`src/rtl/line_clear_ctrl.sv`:
```
// Row-clear sequencer: takes a locked board, runs clear passes with a flash
// interval before each commit, then hands back the compacted board and updates score.
module line_clear_ctrl #(
    parameter int BOARD_W      = 12,
    parameter int BOARD_H      = 20,
    parameter int FLASH_CYCLES = 8,
    parameter int MAX_LEVEL    = 15
) (
    input  logic                       clk,
    input  logic                       rst_n,
    input  logic                       restart,
    input  logic                       in_valid,
    output logic                       in_ready,
    input  logic [BOARD_W*BOARD_H-1:0] in_board,
    output logic [BOARD_W*BOARD_H-1:0] clr_cur_board,
    input  logic [2:0]                 clr_num,
    input  logic [BOARD_W*BOARD_H-1:0] clr_new_board,
    output logic                       out_valid,
    input  logic                       out_ready,
    output logic [BOARD_W*BOARD_H-1:0] out_board,
    output logic [2:0]                 out_lines,
    output logic                       flash_on,
    output logic [BOARD_H-1:0]         flash_rows,
    output logic [23:0]                score,
    output logic [15:0]                lines_total,
    output logic [3:0]                 level,
    output logic [2:0]                 o_dbg_state
);

    localparam int N  = BOARD_W * BOARD_H;
    localparam int CW = (FLASH_CYCLES > 1) ? $clog2(FLASH_CYCLES) : 1;
    localparam logic [CW-1:0] CNT_LAST = CW'((FLASH_CYCLES > 0) ? FLASH_CYCLES - 1 : 0);

    typedef enum logic [2:0] {
        S_IDLE   = 3'd0,
        S_EVAL   = 3'd1,
        S_FLASH  = 3'd2,
        S_COMMIT = 3'd3,
        S_DONE   = 3'd4
    } state_t;

    // Handshakes: a transfer happens on a rising clk edge where valid and ready
    // are both high; valid and its payload stay stable until that edge.
    state_t             r_state;
    logic [N-1:0]       r_work;
    logic [2:0]         r_piece;
    logic [CW-1:0]      r_cnt;
    logic               r_in_ready;
    logic               r_out_valid;
    logic               r_flash_on;
    logic [BOARD_H-1:0] r_flash_rows;
    logic [23:0]        r_score;
    logic [15:0]        r_lines_total;
    logic [3:0]         r_level;

    logic [BOARD_H-1:0] w_full;
    logic [3:0]         w_piece_sum;
    logic [2:0]         w_piece_sat;
    logic [10:0]        w_base;
    logic [4:0]         w_mult;
    logic [15:0]        w_gain;
    logic [24:0]        w_score_sum;
    logic [16:0]        w_lines_sum;
    logic [15:0]        w_lvl_div;
    logic [3:0]         w_lvl_next;
    logic               w_accept;

    always_comb begin
        w_full = '0;
        for (int r = 0; r < BOARD_H; r++) begin
            w_full[r] = &r_work[r*BOARD_W +: BOARD_W];
        end
    end

    always_comb begin
        w_base = 11'd0;
        case (r_piece)
            3'd0:    w_base = 11'd0;
            3'd1:    w_base = 11'd40;
            3'd2:    w_base = 11'd100;
            3'd3:    w_base = 11'd300;
            default: w_base = 11'd1200;
        endcase
    end

    assign w_piece_sum = {1'b0, r_piece} + {1'b0, clr_num};
    assign w_piece_sat = w_piece_sum[3] ? 3'd7 : w_piece_sum[2:0];
    // Score uses the level in effect before this piece's lines are added.
    assign w_mult      = {1'b0, r_level} + 5'd1;
    assign w_gain      = {5'd0, w_base} * {11'd0, w_mult};
    assign w_score_sum = {1'b0, r_score} + {9'd0, w_gain};
    assign w_lines_sum = {1'b0, r_lines_total} + {14'd0, r_piece};
    assign w_lvl_div   = r_lines_total / 16'd10;
    assign w_lvl_next  = (w_lvl_div > 16'(MAX_LEVEL)) ? 4'(MAX_LEVEL) : w_lvl_div[3:0];
    assign w_accept    = (r_state == S_DONE) && out_ready;

    always_ff @(posedge clk) begin
        if (!rst_n) begin
            r_state       <= S_IDLE;
            r_work        <= '0;
            r_piece       <= 3'd0;
            r_cnt         <= '0;
            r_in_ready    <= 1'b1;
            r_out_valid   <= 1'b0;
            r_flash_on    <= 1'b0;
            r_flash_rows  <= '0;
            r_score       <= 24'd0;
            r_lines_total <= 16'd0;
            r_level       <= 4'd0;
        end else begin
            case (r_state)
                S_IDLE: begin
                    if (in_valid) begin
                        r_work     <= in_board;
                        r_piece    <= 3'd0;
                        r_in_ready <= 1'b0;
                        r_state    <= S_EVAL;
                    end
                end
                S_EVAL: begin
                    if (clr_num == 3'd0) begin
                        r_out_valid <= 1'b1;
                        r_state     <= S_DONE;
                    end else if (FLASH_CYCLES > 0) begin
                        r_flash_rows <= w_full;
                        r_flash_on   <= 1'b1;
                        r_cnt        <= '0;
                        r_state      <= S_FLASH;
                    end else begin
                        r_state <= S_COMMIT;
                    end
                end
                S_FLASH: begin
                    if (r_cnt == CNT_LAST) begin
                        r_flash_on   <= 1'b0;
                        r_flash_rows <= '0;
                        r_state      <= S_COMMIT;
                    end else begin
                        r_cnt <= r_cnt + 1'b1;
                    end
                end
                S_COMMIT: begin
                    // Only one contiguous block goes per pass; EVAL loops for the rest.
                    r_work       <= clr_new_board;
                    r_piece      <= w_piece_sat;
                    r_flash_rows <= '0;
                    r_state      <= S_EVAL;
                end
                S_DONE: begin
                    if (out_ready) begin
                        r_out_valid <= 1'b0;
                        r_in_ready  <= 1'b1;
                        r_state     <= S_IDLE;
                    end
                end
                default: begin
                    r_state     <= S_IDLE;
                    r_in_ready  <= 1'b1;
                    r_out_valid <= 1'b0;
                    r_flash_on  <= 1'b0;
                end
            endcase

            if (restart) begin
                r_score       <= 24'd0;
                r_lines_total <= 16'd0;
                r_level       <= 4'd0;
            end else begin
                if (w_accept) begin
                    r_score       <= w_score_sum[24] ? 24'hFF_FFFF : w_score_sum[23:0];
                    r_lines_total <= w_lines_sum[16] ? 16'hFFFF : w_lines_sum[15:0];
                end
                r_level <= w_lvl_next;
            end
        end
    end

    assign in_ready      = r_in_ready;
    assign clr_cur_board = r_work;
    assign out_valid     = r_out_valid;
    assign out_board     = r_work;
    assign out_lines     = r_piece;
    assign flash_on      = r_flash_on;
    assign flash_rows    = r_flash_rows;
    assign score         = r_score;
    assign lines_total   = r_lines_total;
    assign level         = r_level;
    assign o_dbg_state   = r_state;

endmodule

```
`config.mk`:
```
export PLATFORM = ihp-sg13g2
export DESIGN_NAME = line_clear_ctrl
export DESIGN_NICKNAME = d
export VERILOG_FILES = /design/src/rtl/line_clear_ctrl.sv
export SDC_FILE = /design/constraint.sdc
export NUM_CORES = 1
export LEC_CHECK = 0
export BUFFER_PORTS_ARGS = -buffer_cell sg13g2_buf_2
export CORE_AREA = 17 17 339 342
export DETAILED_ROUTE_END_ITERATION = 6
export DIE_AREA = 0 0 356 359
export GPL_TIMING_DRIVEN = 0
export HOLD_SLACK_MARGIN = 0.03
export PLACE_DENSITY = 0.71
export REMOVE_ABC_BUFFERS = 1
export SYNTH_ARGS = -nofsm -noshare
export SYNTH_HDL_FRONTEND = slang
export SYNTH_SLANG_ARGS = --single-unit
export TNS_END_PERCENT = 5
```
`constraint.sdc`:
```
create_clock -name clk -period 3.7 [get_ports clk]
set_input_delay 1.11 -clock clk [delete_from_list [all_inputs] [get_ports clk]]
set_output_delay 1.11 -clock clk [all_outputs]
set_load 0.005 [all_outputs]
```
==> flow_summary.ini, run 1 <==
[floorplan]
die_w_um = 356
die_area_mm2 = 0.1278
num_io_pins = 1041
rows = 85
initial_utilization_pct = 37.42
core_mm2 = 0.1033
n_tap_cell = 0
die_h_um = 359

[placed_design]
post_dp_cell_area_mm2 = 0.04841
port_buffers = 1040
gp_congestion = 0.7174
dp_hpwl_mm = 137.0

[timing]
max-slew-margin-rel_pct = 83.42
skew_ns = 0.009411
fin_crit_ns = 3.435
slew_violations = 0
max_freq_mhz = 291.1
fin_crit_sh_pct = 92.83
finalHoldViolations = 0
tightest_slew_ns = 0.4158
whs_ns = 0.2876
drv_fanout = 0
finalSetupViolCount = 0
rsz0062_at_grt = false

[layout]
fin_area_mm2 = 0.05095
area_growth_pct = 31.79
fillers = 6315
multiInputGateArea_mm2 = 0.01874
num_antenna_cells = 0
regArea_mm2 = 0.01543
layout_commonest_cell = buf_2
layout-drive-gt1-share_pct = 26.57
finish.utilization_pct = 49.31
layout.nets = 4696
final_cell_mix = buf_2, nand2_1, a21oi_1

[setup_path]
crit_path_frequent_cell = buf_2
critPathSlowestCell = or4_1
critical_path_class = flip-flop to flip-flop
startpoint_type = flip-flop
worstPathArrival_ns = 3.57
critPathMaxStageDelay_ns = 0.28
regToRegSetupSlack_ns = 0.27
r2r-start = level[1]
path_cells = buf_4 -> buf_2 -> and3_2 -> mux2_2 -> a221oi_1 -> buf_2 -> nand3b_1 -> a22oi_1 -> xor2_1 -> xnor2_1 -> nand4_1 -> o21ai_1 -> a22oi_1 -> or4_1 -> a21oi_2 -> buf_4 -> buf_2 -> nand3_1 -> a221oi_1
required_ns = 3.84
end_kind = flip-flop
critPathMaxFanout = 8
cp-startpoint = level[1]

[logic_synthesis]
synthTopCellsByArea = dfrbpq_1, a21oi_1, nand2_1
ys.warnings.count = 1
syn-instance-count = 2984
synth-seq-area-share_pct = 39.92
synthDistinctLibCells = 37
post_synth_instance_area_mm2 = 0.03866
synth_top_area_cell = dfrbpq_1
synth_area_per_cell_um2 = 12.96
ys_ff_latch = 315
synth_top_area_share_pct = 39.92

[job]
maxCapViolations = 0

[drt]
dr_wl_metal4_mm = 11.31
vias = 25620
vias_per_cell = 6.089
postRouteWirelength_mm = 161.4
drc = 0
routedWlPerCell_um = 38.37
postRouteAntennaNets = 0
dr_wl_metal3_mm = 79.43
first_pass_iters = 5
drtIter0Drc = 2013
drt-metal2-wl_mm = 70.41

[clocking]
clockBufferDepth = 3
clock-sinks = 315
cts_made_buffers = 49
clockRootBuffer = buf_16
insertion_delay_ns = 0.28
clk_pin_slew_ns = 0.03
cts_tree = built
cts.htree.levels = 3
holdBufCountCts = 0

[global_routing]
overflow = 0
grt_max_degree = 9
grt_pass1_wl_mm = 216.3
grt_pass1_vias = 24430
antenna_found_initial = 1
grt_use_total_pct = 15.58

[power]
power.density_mw_per_mm2 = 189.4
irDropWorstVdd_v = 0.005354
p_leak_nw = 3527
finalPower_mw = 9.652

[status]
status = finished, final reports clean

[hold_path]
hp-class = flip-flop to flip-flop
hold_path.startpoint = flash_on
-- what timing repair did --
action	CTS	global route
setup buffers	7	24
endpoints found under the hold margin	0	0
pin swaps	3	15
resized for setup	6	17
setup endpoints to repair	23	21
-- worst paths after layout --
check | to | cells past startpoint
worst min register to register | flash_on | 2
worst max register to register | score[21] | 19
worst min-delay path | flash_on | 2
worst max-delay path | score[21] | 19
-- routing by layer --
metal	up-vias	track usage, %	share of wire [%]
Metal1	12170	-	-
Metal2	12180	34.34	44
Metal3	1231	27.58	49
Metal4	38	1.079	7.0
Metal5	-	0	0.17
-- cell families (layout without fill, tap and decap cells) --
group           count (synthesis)  in the layout  share of synthesized area, %
compound gates                732            732                         17.85
xor+xnor                       64             64                         2.403
buf+inv                       569           1478                         11.64
flops                         315            315                         39.92
mux                            22             22                         1.136
other cells                     1            315                       0.01877
simple gates                 1281           1281                         27.03
-- area by class of cell --
cell class,count,area share [%]
sequential,315,30.29
timing repair buffer,1386,23.54
clock buffer,50,4.451
tie,315,4.487
inverter,42,0.4523
multi-input combinational,2099,36.78
-- cell usage after synthesis, drive strengths merged --
cell,count
or2,11
nor2b,28
mux4,2
nor2,317
mux2,20
nand3b,11
and4,14
tiehi,1
nand2b,45
dfrbpq,315
a21oi,575
nor3,48
nand3,41
nor4,36
and3,10
a221oi,24
inv,42
buf,527
a22oi,25
or4,7
nand2,578
nand4,81
xor2,17
xnor2,47
or3,12
o21ai,89
and2,42
a21o,19
-- metrics by stage --
stage	instances	worst slack (ns)	setup TNS [ns]
final	4207	0.2653	0
after floorplan	2771	-2.358	-582.93
after global placement	3811	-6.389	-1438.41
after detailed placement	4129	-0.4328	-4.785
after CTS	4185	0.006101	0
after global routing	4207	0.01710	0
-- sequential cells by signal (all words and copies together), names as in the netlist --
| signal | flops |
|---|---|
| flash_on | 1 |
| clr_cur_board | 240 |
| o_dbg_state | 3 |
| level | 4 |
| out_valid | 1 |
| in_ready | 1 |
| r_cnt | 3 |
| flash_rows | 20 |
| out_lines | 3 |
| score | 23 |
| lines_total | 16 |
-- power by group --
part | internal, mW | switching, mW
logic | 0.564 | 0.834
registers | 4.92 | 0.261
clock network | 1.97 | 1.10
-- worst max-delay path, delay by kind of cell, from the launching register on --
family                    cells  cell delay, ns
AOI/OAI and AO/OA             6            0.94
xor gates and xnor gates      2            0.32
muxes                         1            0.23
DFF                           1            0.22
buffers and inverters         5            0.68
and+or+nand+nor               5            0.88
No activity file was read; power rests on OpenSTA's default activity.
==> inputs of run 2 (changes only) <==
- CORE_AREA: 17 17 339 342 -> 17 17 341 344
- DIE_AREA: 0 0 356 359 -> 0 0 358 361
==> flow_summary.ini, run 2 (synthesis results as in run 1) <==
[global_routing]
antenna_found_initial = 1
overflow = 0
grt_pass1_wl_mm = 214.2
use_metal2_pct = 33.12
use_metal3_pct = 27.10
grt_pass1_vias = 24300
busiest_layer = Metal2
grt_use_total_pct = 15.16
grt_max_degree = 9
grt.metal4_usage_pct = 0.9212

[drt]
drtIter0Drc = 1926
drc = 0
vias_per_cell = 6.055
first_pass_iters = 5
vias = 25450
postRouteAntennaNets = 0
routedWlPerCell_um = 37.81
postRouteWirelength_mm = 158.9

[clocking]
holdBufCountCts = 0
cts.htree.levels = 3
clock-sinks = 315
cts_made_buffers = 49
clockRootBuffer = buf_16
insertion_delay_ns = 0.28
clockBufferDepth = 3
clk_pin_slew_ns = 0.03
cts_tree = built

[job]
maxCapViolations = 0

[layout]
final_cell_mix = buf_2, nand2_1, a21oi_1
fillers = 6517
regArea_mm2 = 0.01543
layout-drive-gt1-share_pct = 26.58
multiInputGateArea_mm2 = 0.01875
layout.nets = 4692
largest_reg_flops = 240
num_antenna_cells = 0
layout_commonest_cell = buf_2
area_growth_pct = 31.70
stdcell_count = 4203

[placed_design]
gp_congestion = 0.7041
placedCellCount = 4125
dp_hpwl_mm = 134.3
port_buffers = 1040
dp_slack_ns = -0.5946

[setup_path]
crit_path_frequent_cell = buf_1
critical_path_class = flip-flop to flip-flop
worstPathArrival_ns = 3.67
regToRegSetupSlack_ns = 0.18
cp-startpoint = level[1]
critPathMaxFanout = 8
crit_path_end = score[19]
startpoint_type = flip-flop
critPathSlowestCell = xor2_1
reg2reg_to = score[19]
path_cells = buf_1 -> buf_2 -> xor2_1 -> buf_1 -> a22oi_1 -> buf_2 -> buf_1 -> nor4_1 -> or3_1 -> nand4_1 -> nand3_1 -> a221oi_1 -> o21ai_1 -> buf_1 -> nor2_1 -> or4_1 -> a21oi_2 -> buf_4 -> buf_2 -> nand4_1 -> a221oi_1
r2r-start = level[1]
critPathMaxStageDelay_ns = 0.25
required_ns = 3.84
reg2reg_depth = 21
end_kind = flip-flop

[timing]
tns_ns = 0
finalSetupViolCount = 0
fin_crit_sh_pct = 95.27
tightest_slew_ns = 0.5372
worst_slack_ns = 0.1752
skew_ns = 0.01465
max_freq_mhz = 283.7
fin_crit_ns = 3.525
slew_violations = 0
finalHoldViolations = 0
max-slew-margin-rel_pct = 78.58
drv_fanout = 0

[floorplan]
die_w_um = 358
num_io_pins = 1041
die_area_mm2 = 0.1292
n_tap_cell = 0
rows = 86
die_h_um = 361
initial_utilization_pct = 36.76
core_mm2 = 0.1052

[status]
status = finished, final reports clean

[power]
irDropWorstVdd_v = 0.004691
p_leak_nw = 3628
power.density_mw_per_mm2 = 189.5
finalPower_mw = 9.648

[hold_path]
hp-class = flip-flop to flip-flop
min_path_cells = 2
==> run 2: changes by cell type in the layout (fill, tap and decap cells not counted) <==
| cell | change |
|---|---|
| mux2_2 | -1 |
| buf_1 | -2 |
| mux2_1 | +1 |
| nor3_2 | +1 |
| nor2b_2 | +1 |
| nor2b_1 | -1 |
| buf_4 | -2 |
| nor3_1 | -1 |
==> run 2: how the worst min path moves through the flow <==
stage                        start       end  slack [ns]
after floorplan           flash_on  flash_on        0.27
after global placement    flash_on  flash_on        0.28
after detailed placement  flash_on  flash_on        0.28
after CTS                 flash_on  flash_on        0.28
after global routing      flash_on  flash_on        0.31
final                     flash_on  flash_on        0.29
==> run 2: worst max-delay path, delay by kind of cell, from the launching register on <==
family                    cells  cell delay, ns
buffers and inverters         8            1.13
and+or+nand+nor               7            1.09
AOI/OAI and AO/OA             5            0.69
xor gates and xnor gates      1            0.25
DFF                           1            0.23
==> run 2: per-layer routing <==
layer   wire (um)  share of wire (%)  vias up
Metal1          -                  -    12160
Metal2      68290                 43    12000
Metal3      79060                 50     1239
Metal4      11090                7.0       55
Metal5        465               0.29        -
==> run 2: stage by stage <==
stage	cell area [um^2]	hold slack (ns)	util [%]
after floorplan	36670	0.2721	-
after global placement	46100	0.2799	43.84
after detailed placement	48380	0.2778	46.00
after CTS	50730	0.2848	48.24
after global routing	50920	0.3053	48.41
final	50920	0.2890	48.41
==> run 2: timing repair <==
item                       in CTS  in global routing
setup buffers                   8                 21
pin swaps                       4                 13
gates resized for setup         7                 12
setup endpoints to repair      23                 21
==> run 2: report_power, final <==
group,internal [mW],switching (mW)
clock network,1.97,1.10
registers,4.92,0.256
logic,0.563,0.831
total,7.45,2.19
==> run 2: area by class of cell <==
cell class	instances	area share (%)
clock buffers	50	4.454
multi-input cells	2099	36.82
tie cells	315	4.490
inverters	42	0.4526
repair buffers	1382	23.47
flip-flops and latches	315	30.31
